### src/rtl/mem_access_unit.sv
// MEM-stage load/store controller sitting in front of the 4 KB data memory.
// One request per handshake; registered response with alignment-error flags.
module mem_access_unit #(
    parameter int ADDR_LSB = 2,
    parameter int ADDR_MSB = 11
) (
    input  logic                       clk,
    input  logic                       rst,
    input  logic                       req_valid,
    output logic                       req_ready,
    input  logic [3:0]                 req_op,
    input  logic [31:0]                req_addr,
    input  logic [31:0]                req_wdata,
    input  logic [4:0]                 req_rd,
    output logic [ADDR_MSB-ADDR_LSB:0] dm_addr,
    output logic [3:0]                 dm_be,
    output logic [31:0]                dm_din,
    output logic                       dm_wr,
    input  logic [31:0]                dm_dout,
    output logic                       resp_valid,
    input  logic                       resp_ready,
    output logic [31:0]                resp_rdata,
    output logic [4:0]                 resp_rd,
    output logic                       resp_is_load,
    output logic                       exc_adel,
    output logic                       exc_ades,
    output logic [31:0]                exc_badvaddr
);

    localparam logic [0:0] IDLE   = 1'b0;
    localparam logic [0:0] ACCESS = 1'b1;

    logic [0:0]  state_q, state_d;
    logic [3:0]  op_q, op_d;
    logic [31:0] addr_q, addr_d;
    logic [31:0] wdata_q, wdata_d;
    logic [4:0]  rd_q, rd_d;
    logic        rvalid_q, rvalid_d;
    logic [31:0] rdata_q, rdata_d;
    logic [4:0]  rrd_q, rrd_d;
    logic        rload_q, rload_d;
    logic        adel_q, adel_d;
    logic        ades_q, ades_d;
    logic [31:0] bad_q, bad_d;

    logic is_lb, is_lh, is_lw, is_lbu, is_lhu, is_sb, is_sh, is_sw;
    logic byte_op, half_op, word_op, load_op, store_op, mis, accept;
    logic [3:0]  be_c;
    logic [7:0]  byte_sel;
    logic [15:0] half_sel;
    logic [31:0] ld_data;

    assign is_lb  = (op_q == 4'b0000);
    assign is_lh  = (op_q == 4'b0001);
    assign is_lw  = (op_q == 4'b0010);
    assign is_lbu = (op_q == 4'b0100);
    assign is_lhu = (op_q == 4'b0101);
    assign is_sb  = (op_q == 4'b1000);
    assign is_sh  = (op_q == 4'b1001);
    assign is_sw  = (op_q == 4'b1010);

    assign byte_op  = is_lb | is_lbu | is_sb;
    assign half_op  = is_lh | is_lhu | is_sh;
    assign word_op  = is_lw | is_sw;
    assign load_op  = is_lb | is_lh | is_lw | is_lbu | is_lhu;
    assign store_op = is_sb | is_sh | is_sw;
    assign mis      = (half_op && addr_q[0]) ||
                      (word_op && (addr_q[1:0] != 2'b00));

    always_comb begin
        be_c = 4'b0000;
        if (!mis) begin
            if (byte_op)      be_c = 4'b0001 << addr_q[1:0];
            else if (half_op) be_c = addr_q[1] ? 4'b1100 : 4'b0011;
            else if (word_op) be_c = 4'b1111;
        end
    end

    // Byte 0 of the memory word is dm_dout[7:0]
    assign byte_sel = dm_dout[{addr_q[1:0], 3'b000} +: 8];
    assign half_sel = addr_q[1] ? dm_dout[31:16] : dm_dout[15:0];

    always_comb begin
        ld_data = 32'h0;
        if (is_lb)  ld_data = {{24{byte_sel[7]}}, byte_sel};
        if (is_lbu) ld_data = {24'h0, byte_sel};
        if (is_lh)  ld_data = {{16{half_sel[15]}}, half_sel};
        if (is_lhu) ld_data = {16'h0, half_sel};
        if (is_lw)  ld_data = dm_dout;
    end

    assign req_ready = (state_q == IDLE) && (!rvalid_q || resp_ready) && !rst;
    assign accept    = req_valid && req_ready;

    assign dm_addr = addr_q[ADDR_MSB:ADDR_LSB];
    assign dm_din  = wdata_q;
    assign dm_be   = (state_q == ACCESS) ? be_c : 4'b0000;
    // Gated by rst so a reset during ACCESS suppresses the falling-edge write
    assign dm_wr   = (state_q == ACCESS) && store_op && !mis && !rst;

    always_comb begin
        state_d  = state_q;
        op_d     = op_q;
        addr_d   = addr_q;
        wdata_d  = wdata_q;
        rd_d     = rd_q;
        rvalid_d = rvalid_q;
        rdata_d  = rdata_q;
        rrd_d    = rrd_q;
        rload_d  = rload_q;
        adel_d   = adel_q;
        ades_d   = ades_q;
        bad_d    = bad_q;
        if (rvalid_q && resp_ready) rvalid_d = 1'b0;
        case (state_q)
            IDLE: begin
                if (accept) begin
                    op_d    = req_op;
                    addr_d  = req_addr;
                    wdata_d = req_wdata;
                    rd_d    = req_rd;
                    state_d = ACCESS;
                end
            end
            default: begin
                state_d  = IDLE;
                rvalid_d = 1'b1;
                rdata_d  = (load_op && !mis) ? ld_data : 32'h0;
                rrd_d    = rd_q;
                rload_d  = load_op && !mis;
                adel_d   = load_op && mis;
                ades_d   = store_op && mis;
                bad_d    = mis ? addr_q : 32'h0;
            end
        endcase
    end

    always_ff @(posedge clk) begin
        if (rst) begin
            state_q  <= IDLE;
            op_q     <= 4'h0;
            addr_q   <= 32'h0;
            wdata_q  <= 32'h0;
            rd_q     <= 5'h0;
            rvalid_q <= 1'b0;
            rdata_q  <= 32'h0;
            rrd_q    <= 5'h0;
            rload_q  <= 1'b0;
            adel_q   <= 1'b0;
            ades_q   <= 1'b0;
            bad_q    <= 32'h0;
        end else begin
            state_q  <= state_d;
            op_q     <= op_d;
            addr_q   <= addr_d;
            wdata_q  <= wdata_d;
            rd_q     <= rd_d;
            rvalid_q <= rvalid_d;
            rdata_q  <= rdata_d;
            rrd_q    <= rrd_d;
            rload_q  <= rload_d;
            adel_q   <= adel_d;
            ades_q   <= ades_d;
            bad_q    <= bad_d;
        end
    end

    assign resp_valid   = rvalid_q;
    assign resp_rdata   = rdata_q;
    assign resp_rd      = rrd_q;
    assign resp_is_load = rload_q;
    assign exc_adel     = adel_q;
    assign exc_ades     = ades_q;
    assign exc_badvaddr = bad_q;

endmodule

### config.mk
export PLATFORM = asap7
export DESIGN_NAME = mem_access_unit
export DESIGN_NICKNAME = d
export VERILOG_FILES = /design/src/rtl/mem_access_unit.sv
export SDC_FILE = /design/constraint.sdc
export NUM_CORES = 1
export LEC_CHECK = 0
export ABC_AREA = 1
export ABC_CLOCK_PERIOD_IN_PS = 264
export BUFFER_PORTS_ARGS = -buffer_cell BUFx4_ASAP7_75t_R
export CAP_MARGIN = 20
export CORE_AREA = 1 1 15.6 15.8
export CORNER = BC
export DETAILED_ROUTE_END_ITERATION = 6
export DIE_AREA = 0 0 16.6 16.8
export GPL_TIMING_DRIVEN = 0
export PLACE_DENSITY = 0.88
export SLEW_MARGIN = 20
export SYNTH_ARGS = -nofsm -noshare
export SYNTH_HDL_FRONTEND = slang
export SYNTH_SLANG_ARGS = --single-unit
### constraint.sdc
# times in ps, capacitances in fF
create_clock -name clk -period 264 [get_ports clk]
set_input_delay 26.4 -clock clk [delete_from_list [all_inputs] [get_ports clk]]
set_output_delay 26.4 -clock clk [all_outputs]
set_load 2 [all_outputs]
==> results of run 1 <==
[flip-flops by register name, indices dropped and copies added, names as in the netlist, 4 cells and up]
register,flops
addr_q,32
dm_din,32
exc_badvaddr,32
op_q,4
rd_q,5
resp_rd,5
resp_rdata,32
[worst max-delay path: cells and delay by family, from the launching register on]
family | cells | cell delay (ps)
AO/OA/AOI/OAI | 2 | 30
buffers and inverters | 3 | 44
AND/OR/NAND/NOR | 4 | 51
flip-flops | 1 | 38
[layer usage]
layer	GRT usage	vias up
M1	-	3666
M2	0.2772	4958
M3	0.2844	631
M4	0.05118	138
M5	0.03879	0
M6	0	0
M7	0	-
[timing repair]
item | 4_1_cts | 5_1_grt
hold buffers | 174 | 3
endpoints found under the hold margin | 100 | 4
setup buffers | 5 | 12
pin swaps | 1 | 4
gates resized for setup | 5 | 13
setup endpoints to repair | 5 | 5
[final cells by class]
type	count	area share
multi-input cells	506	0.3414
clock inverters	10	0.009815
repair buffers	423	0.2356
flip-flops and latches	147	0.2673
well taps	108	0.01963
clock buffers	22	0.03108
inverters	169	0.04708
plain buffers	71	0.04817
[power by group through the flow]
stage,Sequential (W),Clock [W],Combinational (W)
CTS,0.000949,0.000973,0.000622
floorplan,0.000972,0,0.000380
detailed placement,0.000975,0,0.000559
global route,0.000952,0.00100,0.000664
finish,0.000950,0.000977,0.000641
global placement,0.000974,0,0.000554
[per-stage QoR]
| step | util | std cells | total power, W | setup WS [ps] |
|---|---|---|---|---|
| CTS | 0.7498 | 1441 | 0.002544 | 1.828 |
| finish | 0.7575 | 1456 | 0.002567 | 7.957 |
| global placement | 0.6565 | 1230 | 0.001529 | 41.47 |
| detailed placement | 0.6565 | 1230 | 0.001534 | 39.40 |
| floorplan | - | 893 | 0.001352 | 70.88 |
| global route | 0.7575 | 1456 | 0.002618 | 0.6750 |
[cells by family after synthesis]
logic type | count (synthesis) | share of synthesized area
flops | 147 | 0.3810
compound gates | 315 | 0.3133
simple gates | 191 | 0.1723
buf+inv | 240 | 0.1333
[cell usage after synthesis]
cell	count	area, µm²
INVx2	5	0.2916
BUFx3	11	0.9623
DFFHQNx1	147	42.87
BUFx4f	7	0.8165
OA21x2	38	3.878
OAI21x1	127	14.81
NAND2x2	3	0.4374
AND2x4	1	0.1458
INVx1	163	7.130
AND3x1	8	0.6998
OA211x2	1	0.1166
BUFx6f	5	0.7290
OR2x2	2	0.1750
NAND2x1	88	7.698
AOI21x1	115	13.41
NAND3x2	1	0.2916
INVx3	1	0.07290
AND4x1	1	0.1021
NOR2x1	20	1.750
NOR2x2	32	4.666
BUFx5	4	0.4666
BUFx2	37	2.697
AND2x2	30	2.624
NOR3x1	2	0.3208
AO21x1	33	2.887
NAND3x1	3	0.4811
BUFx12f	7	1.837
OAI22x1	1	0.1458
[path summary, 6_finish.rpt]
kind,startpoint,end,slack [ps],cells after the start
worst max-delay path,op_q[2]$_SDFFE_PP0P_,dm_be[2],8,9
worst min-delay path,dm_dout[14],resp_rdata[14]$_SDFFE_PP0P_,2,5
worst max register to register,op_q[1]$_SDFFE_PP0P_,resp_rdata[15]$_SDFFE_PP0P_,50,8
worst min register to register,addr_q[30]$_SDFFE_PP0P_,addr_q[30]$_SDFFE_PP0P_,36,1
==> metrics.cfg, run 1 <==
[run_status]
status = finished clean

[sta]
hold_viol = 0
relSlewSlack = 0.8077
finalMaxSlewViolations = 0
worst_clock_skew_ps = 6.184
hold_slack_ps = 2.085
fmax_mhz = 3906
fin_crit_sh = 0.9699
min_period_ps = 256.0
setup_tns_ps = 0
setup_viol = 0
rsz0062_at_grt = false
worst_pin_slew_ps = 61.55

[synthesis]
ys_types = 28
yosysSeqAreaShare = 0.3810
syn_inst = 893
syn-cell-area_um2 = 112.5
synth.net_count = 1002
synth_area_per_cell_um2 = 0.1260
ys_ff_latch = 147
synth_warnings = 1

[die]
fp.dieH_um = 16.80
core_um2 = 211.8
row_count = 54
initial_core_util = 0.5313
num_io_pins = 230
die_area_um2 = 278.9
die_w_um = 16.60

[route]
wire_per_inst_um = 2.108
drc = 0
dr_wl_m3_um = 1546
first_iter_violations = 158
firstDrtPassIters = 4
wl_m4_um = 371
drt-m2-wl_um = 1019
dr_total_vias = 9393
top_layer = M5
vias_per_cell = 6.451
ant_nets = 0
drt_wl_total_um = 3069

[finish]
n_antenna_cell = 0
multi_input_area_um2 = 54.76
layout.nets = 1444
fillCellCount = 832
final_cell_mix = BUFx4, BUFx2, INVx1
register_area_um2 = 42.88
layout-drive-gt1-share = 0.4770
areaGrowthSynthToFinish_pct = 42.58
layout_commonest_cell = BUFx4
design_area_um2 = 160.4

[global_route]
gr-total-overflow = 0
grtUsageTotal = 0.1341
grt_start_max_net_pins = 17
grt_pass1_wl_um = 4763
grt_pass1_vias = 9322

[placement]
port-buffer-count = 229
place_area_um2 = 139.0
routabilityCongestion = 0.5810
dpl.hpwl_um = 2015

[critical_path]
cp_cell_sequence = BUFx6f -> INVx5 -> NAND2x2 -> NAND2x1 -> OAI21x1 -> AND2x4 -> NOR2x2 -> OA21x2 -> BUFx4
critPathMaxStageDelay_ps = 38
worst-endpoint-arrival_ps = 230
cp.required_ps = 238
path_class = flop to primary output
slowest_stage = DFFHQNx1
cp-end-kind = primary output
path_max_fanout = 6
crit_path_start_kind = flop

[clock_tree]
path_clk_slew_ps = 13
cts_max_level = 4
clock-sinks = 147
insertion_delay_ps = 64
cts-buffers-inserted = 17
root_buffer = BUFx4
cts_tree = built
clk_path_buf_depth = 2

[power]
intPower_w = 0.001801
power_switching_w = 0.0007663
power.leakage_nw = 102.1
clkPwrFrac = 0.381
combinationalPowerShare = 0.250
p_seq_frac = 0.370
powerDensity_nw_per_um2 = 16000
ir_drop_uv = 6508
switching_share = 0.2985

[flow_run]
drv_cap = 0

[hold_path]
hold_path_class = input port to flop

Power figures use the tool's default switching activity.
==> run 2: changes to the inputs <==
--- a/config.mk
+++ b/config.mk
@@ -6,15 +6,15 @@
 export NUM_CORES = 1
 export LEC_CHECK = 0
 export ABC_AREA = 1
-export ABC_CLOCK_PERIOD_IN_PS = 264
+export ABC_CLOCK_PERIOD_IN_PS = 320
 export BUFFER_PORTS_ARGS = -buffer_cell BUFx4_ASAP7_75t_R
 export CAP_MARGIN = 20
-export CORE_AREA = 1 1 15.6 15.8
+export CORE_AREA = 1 1 15.5 15.7
 export CORNER = BC
 export DETAILED_ROUTE_END_ITERATION = 6
-export DIE_AREA = 0 0 16.6 16.8
+export DIE_AREA = 0 0 16.5 16.7
 export GPL_TIMING_DRIVEN = 0
-export PLACE_DENSITY = 0.88
+export PLACE_DENSITY = 0.82
 export SLEW_MARGIN = 20
 export SYNTH_ARGS = -nofsm -noshare
 export SYNTH_HDL_FRONTEND = slang
==> constraint.sdc (replaced) <==
# times in ps, capacitances in fF
create_clock -name clk -period 320 [get_ports clk]
set_input_delay 32 -clock clk [delete_from_list [all_inputs] [get_ports clk]]
set_output_delay 32 -clock clk [all_outputs]
set_load 2 [all_outputs]
==> run 2 against run 1 <==
Compared with the run above: setup slack better by 18 ps; clock skew down 2.4 ps; clock-buffer cell count unchanged; critical endpoint is now dm_be[0]; global-route usage down 1.0 points; worst hold slack worse by 0.098 ps; critical path type unchanged; final area down 2.8%.
==> metrics.cfg, run 2 (same netlist as run 1, synthesis figures left out) <==
[finish]
areaGrowthSynthToFinish_pct = 38.65
fin_cells = 1404
layout_commonest_cell = BUFx4
design_area_um2 = 156.0
fillCellCount = 956
n_antenna_cell = 0
layout-drive-gt1-share = 0.4537
final_cell_mix = BUFx4, BUFx2, INVx1
layout.nets = 1393

[hold_path]
hold_path_class = input port to flop
holdPathEnd = rd_q[0]$_SDFFE_PP0P_
holdPathStages = 4
worstHoldStart = req_rd[0]

[critical_path]
path_class = flop to primary output
path_max_fanout = 8
critPathMaxStageDelay_ps = 53
crit_path_start_kind = flop
regToRegEndpoint = exc_badvaddr[3]$_SDFFE_PP0P_
cp.required_ps = 288
r2r_cells = 8
critPathBufInv = 2
r2r_start = op_q[3]$_SDFFE_PP0P_
worst-endpoint-arrival_ps = 262
cp-end-kind = primary output
rrSetupSlack_ps = 112
path_delay_family = simple AND/OR/NAND/NOR gates
cp_cell_sequence = INVx2 -> NOR2x1 -> NAND2x1 -> OAI21x1 -> AND2x4 -> NOR2x2 -> AND2x2 -> BUFx4
slowest_stage = DFFHQNx1

[route]
firstDrtPassIters = 4
dr_total_vias = 8895
vias_per_cell = 6.335
ant_nets = 0
drt_wl_total_um = 2721
dr_wl_m3_um = 1328
drt-m2-wl_um = 953
wl_m4_um = 333
wire_per_inst_um = 1.938
drc = 0
first_iter_violations = 126

[placement]
place_area_um2 = 139.0
dpl.hpwl_um = 1963
port-buffer-count = 229
routabilityCongestion = 0.5978
dp.cells = 1230

[global_route]
grt_pass1_vias = 8725
grtUsageTotal = 0.1240
grt_start_max_net_pins = 17
gr-total-overflow = 0
grt_pass1_wl_um = 4341

[clock_tree]
path_clk_slew_ps = 13
insertion_delay_ps = 62
clk_path_buf_depth = 2
root_buffer = BUFx4
cts_tree = built
clock-sinks = 147
cts_max_level = 4
cts-buffers-inserted = 17

[sta]
setup_tns_ps = 0
fin_crit_sh = 0.9191
fmax_mhz = 3400
relSlewSlack = 0.8006
worst_pin_slew_ps = 63.82
hold_viol = 0
worst_clock_skew_ps = 3.788
rsz0062_at_grt = false
min_period_ps = 294.1
setup_viol = 0
finalMaxSlewViolations = 0

[die]
die_w_um = 16.50
num_io_pins = 230
die_area_um2 = 275.6
initial_core_util = 0.5332
core_um2 = 211.0
row_count = 54
fp.dieH_um = 16.70

[flow_run]
drv_cap = 0

[power]
powerDensity_nw_per_um2 = 13400
power.leakage_nw = 98.02
ir_drop_uv = 4954

[run_status]
status = finished clean

-- run 2: routing by layer --
metal / up-vias / global-route usage / part of all wire
M3: 532 / 0.2509 / 0.49
M4: 140 / 0.05867 / 0.12
M1: 3563 / - / -
M6: 0 / 0 / 0
M2: 4658 / 0.2625 / 0.35
M5: 2 / 0.03397 / 0.039
M7: - / 0 / 0
-- run 2: how the worst max path moves through the flow --
| stage | start | cells after the start | to |
|---|---|---|---|
| after floorplan | op_q[1]$_SDFFE_PP0P_ | 7 | dm_be[0] |
| after global placement | op_q[3]$_SDFFE_PP0P_ | 8 | dm_be[0] |
| after detailed placement | op_q[3]$_SDFFE_PP0P_ | 8 | dm_be[0] |
| after CTS | op_q[3]$_SDFFE_PP0P_ | 8 | dm_be[0] |
| after global routing | op_q[1]$_SDFFE_PP0P_ | 8 | dm_be[0] |
| final | op_q[1]$_SDFFE_PP0P_ | 8 | dm_be[0] |
-- run 2: through the flow --
stage                     setup WS (ps)  total power, W  hold slack, ps  utilization
final                             25.90        0.002090           1.987       0.7394
after global placement            93.10        0.001263           35.00       0.6589
after detailed placement          91.31        0.001265           35.42       0.6589
after floorplan                   121.4        0.001116           34.29            -
after CTS                         23.83        0.002088         0.06443       0.7359
after global routing              14.20        0.002137         0.04364       0.7394
-- run 2: cell type report --
type,instances,area (µm²),share of cell area
buffer,71,7.509,0.04813
tap,108,3.149,0.02019
multi-input combinational,506,54.65,0.3503
clock buffer,22,5.234,0.03355
inverter,169,7.494,0.04804
timing repair buffer,372,33.80,0.2166
sequential,147,42.87,0.2748
clock inverter,9,1.312,0.008411
-- run 2: timing repair --
item / CTS / global route
setup buffers: 0 / 0
gates resized for setup: 0 / 0
hold buffers: 133 / 10
endpoints found under the hold margin: 74 / 10
setup endpoints to repair: 0 / 0
-- run 2: worst min-delay path, delay by kind of cell --
| kind | cells | cell delay, ps |
|---|---|---|
| buf+inv | 2 | 28 |
| compound gates | 2 | 15 |
-- run 2: report_power, final --
group / total (W) / internal (W) / switching, W
logic: 0.000502 / 0.000242 / 0.000259
clock network: 0.000805 / 0.000489 / 0.000316
registers: 0.000784 / 0.000756 / 0.0000272
==> run 3: changes to the inputs <==
--- a/config.mk
+++ b/config.mk
@@ -9,12 +9,15 @@
 export ABC_CLOCK_PERIOD_IN_PS = 320
 export BUFFER_PORTS_ARGS = -buffer_cell BUFx4_ASAP7_75t_R
 export CAP_MARGIN = 20
-export CORE_AREA = 1 1 15.5 15.7
+export CELL_PAD_IN_SITES_DETAIL_PLACEMENT = 0
+export CELL_PAD_IN_SITES_GLOBAL_PLACEMENT = 1
+export CORE_AREA = 1 1 20.5 20.7
 export CORNER = BC
 export DETAILED_ROUTE_END_ITERATION = 6
-export DIE_AREA = 0 0 16.5 16.7
+export DIE_AREA = 0 0 21.5 21.7
 export GPL_TIMING_DRIVEN = 0
-export PLACE_DENSITY = 0.82
+export PLACE_DENSITY_LB_ADDON = 0.1
+export RECOVER_POWER = 50
 export SLEW_MARGIN = 20
 export SYNTH_ARGS = -nofsm -noshare
 export SYNTH_HDL_FRONTEND = slang
==> run 3 against run 2 <==
Compared with the run above: global-route usage decreased by 4.4 points; via count down 3.8%; setup slack lost 2.7 ps; non-clock buffer count grew 19; first-iteration DRC count down 42%; critical path depth did not move; sequential power is essentially flat; clock-buffer cell count unchanged; critical endpoint is now dm_be[2].
==> metrics.cfg, run 3 (same netlist as run 1, synthesis figures left out) <==
[finish]
n_antenna_cell = 0
layout_commonest_cell = BUFx4
fillCellCount = 2094
final_cell_mix = BUFx4, BUFx2, INVx1
layout-drive-gt1-share = 0.4616
layout.nets = 1412
design_area_um2 = 157.1
areaGrowthSynthToFinish_pct = 39.67

[route]
first_iter_violations = 73
wire_per_inst_um = 2.066
drt_wl_total_um = 3014
firstDrtPassIters = 4
vias_per_cell = 5.866
drc = 0
ant_nets = 0
dr_total_vias = 8559

[die]
num_io_pins = 230
core_um2 = 377.9
fp.dieH_um = 21.70
initial_core_util = 0.2977
die_area_um2 = 466.6
row_count = 72
die_w_um = 21.50

[clock_tree]
insertion_delay_ps = 65
clock-sinks = 147
cts-buffers-inserted = 17
cts_tree = built
hold_buffers = 157
clk_path_buf_depth = 2
ctsResizeCount = 0
cts_max_level = 4
post-cts-setup-buffers = 0
root_buffer = BUFx4
path_clk_slew_ps = 13

[sta]
fin_crit_sh = 0.9274
hold_viol = 0
min_period_ps = 296.8
finalMaxSlewViolations = 0
worst_pin_slew_ps = 71.27
fmax_mhz = 3370
setup_viol = 0
relSlewSlack = 0.7773
setup_tns_ps = 0
worst_clock_skew_ps = 4.455
rsz0062_at_grt = false

[run_status]
status = finished clean

[power]
finalPower_w = 0.002025
ir_drop_uv = 4001
power.leakage_nw = 97.69
powerDensity_nw_per_um2 = 12880

[placement]
port-buffer-count = 229
place_area_um2 = 140.1
dpl.hpwl_um = 2348
routabilityCongestion = 0.5555

[global_route]
grt_pass1_wl_um = 4594
grt_pass1_vias = 8646
grtUsageTotal = 0.08038
grt_util_m2 = 0.1672
use_m3 = 0.1631
gr-total-overflow = 0
busiest_layer = M2
grt_start_max_net_pins = 17
use_m4 = 0.03419

[critical_path]
crit_path_start_kind = flop
r2r_start = op_q[1]$_SDFFE_PP0P_
cp-end-kind = primary output
crit_start = op_q[3]$_SDFFE_PP0P_
cp.required_ps = 288
path_max_fanout = 8
worst-endpoint-arrival_ps = 265
path_class = flop to primary output

[flow_run]
drv_cap = 0

[hold_path]
worstHoldStart = dm_dout[10]
hold_path_class = input port to flop

[run 3: cell types whose count changed in the layout (fill, tap and decap cells not counted)]
cell,previous run,this run
BUFx2,180,205
BUFx24,4,2
BUFx6f,5,4
INVx6,1,2
INVx5,4,1
BUFx3,11,9
BUFx12,0,1
CKINVDCx5p33,2,0
BUFx4f,8,6
INVx3,3,7
[run 3: layer usage]
metal	routed length, µm	up-vias
M1	-	3601
M2	1181	4469
M3	1481	341
M4	222	148
M5	129	0
M6	0	0
M7	0	-
[run 3: final timing paths]
| kind | end | slack (ps) | cells after the start |
|---|---|---|---|
| worst max-delay path | dm_be[2] | 23 | 8 |
| worst min-delay path | resp_rdata[10]$_SDFFE_PP0P_ | 3 | 5 |
| worst max register to register | resp_rdata[20]$_SDFFE_PP0P_ | 110 | 7 |
| worst min register to register | resp_rd[2]$_SDFFE_PP0P_ | 35 | 1 |
[run 3: final cells by class]
type                            count  area (µm²)  area share
Clock buffer                       22       4.709     0.02997
Timing Repair Buffer              391       35.18      0.2239
Multi-Input combinational cell    506       54.65      0.3477
Tap cell                          144       4.199     0.02672
Sequential cell                   147       42.87      0.2728
Buffer                             71       7.275     0.04630
Inverter                          169       7.494     0.04769
Clock inverter                      9      0.7727    0.004917
[run 3: where the power goes]
part           switching (W)  internal (W)  total, W
registers          0.0000264      0.000757  0.000783
logic               0.000260      0.000245  0.000505
clock network       0.000305      0.000431  0.000737
[run 3: stage by stage]
stage / util / setup slack (ps) / hold WS, ps / instances
after floorplan: - / 121.4 / 34.29 / 893
after global placement: 0.3707 / 88.37 / 35.19 / 1266
after detailed placement: 0.3707 / 89.28 / 35.38 / 1266
after CTS: 0.4155 / 18.76 / 0.2236 / 1454
after global routing: 0.4158 / 10.11 / 0.005107 / 1459
final: 0.4158 / 23.22 / 3.104 / 1459
[run 3: worst max-delay path: stages (launching register included)]
cell,delay [ps]
DFFHQNx1,49
INVx1,19
NAND2x1,17
NAND2x1,11
OAI21x1,18
AND2x4,19
NOR2x2,22
OA21x2,23
BUFx4,20
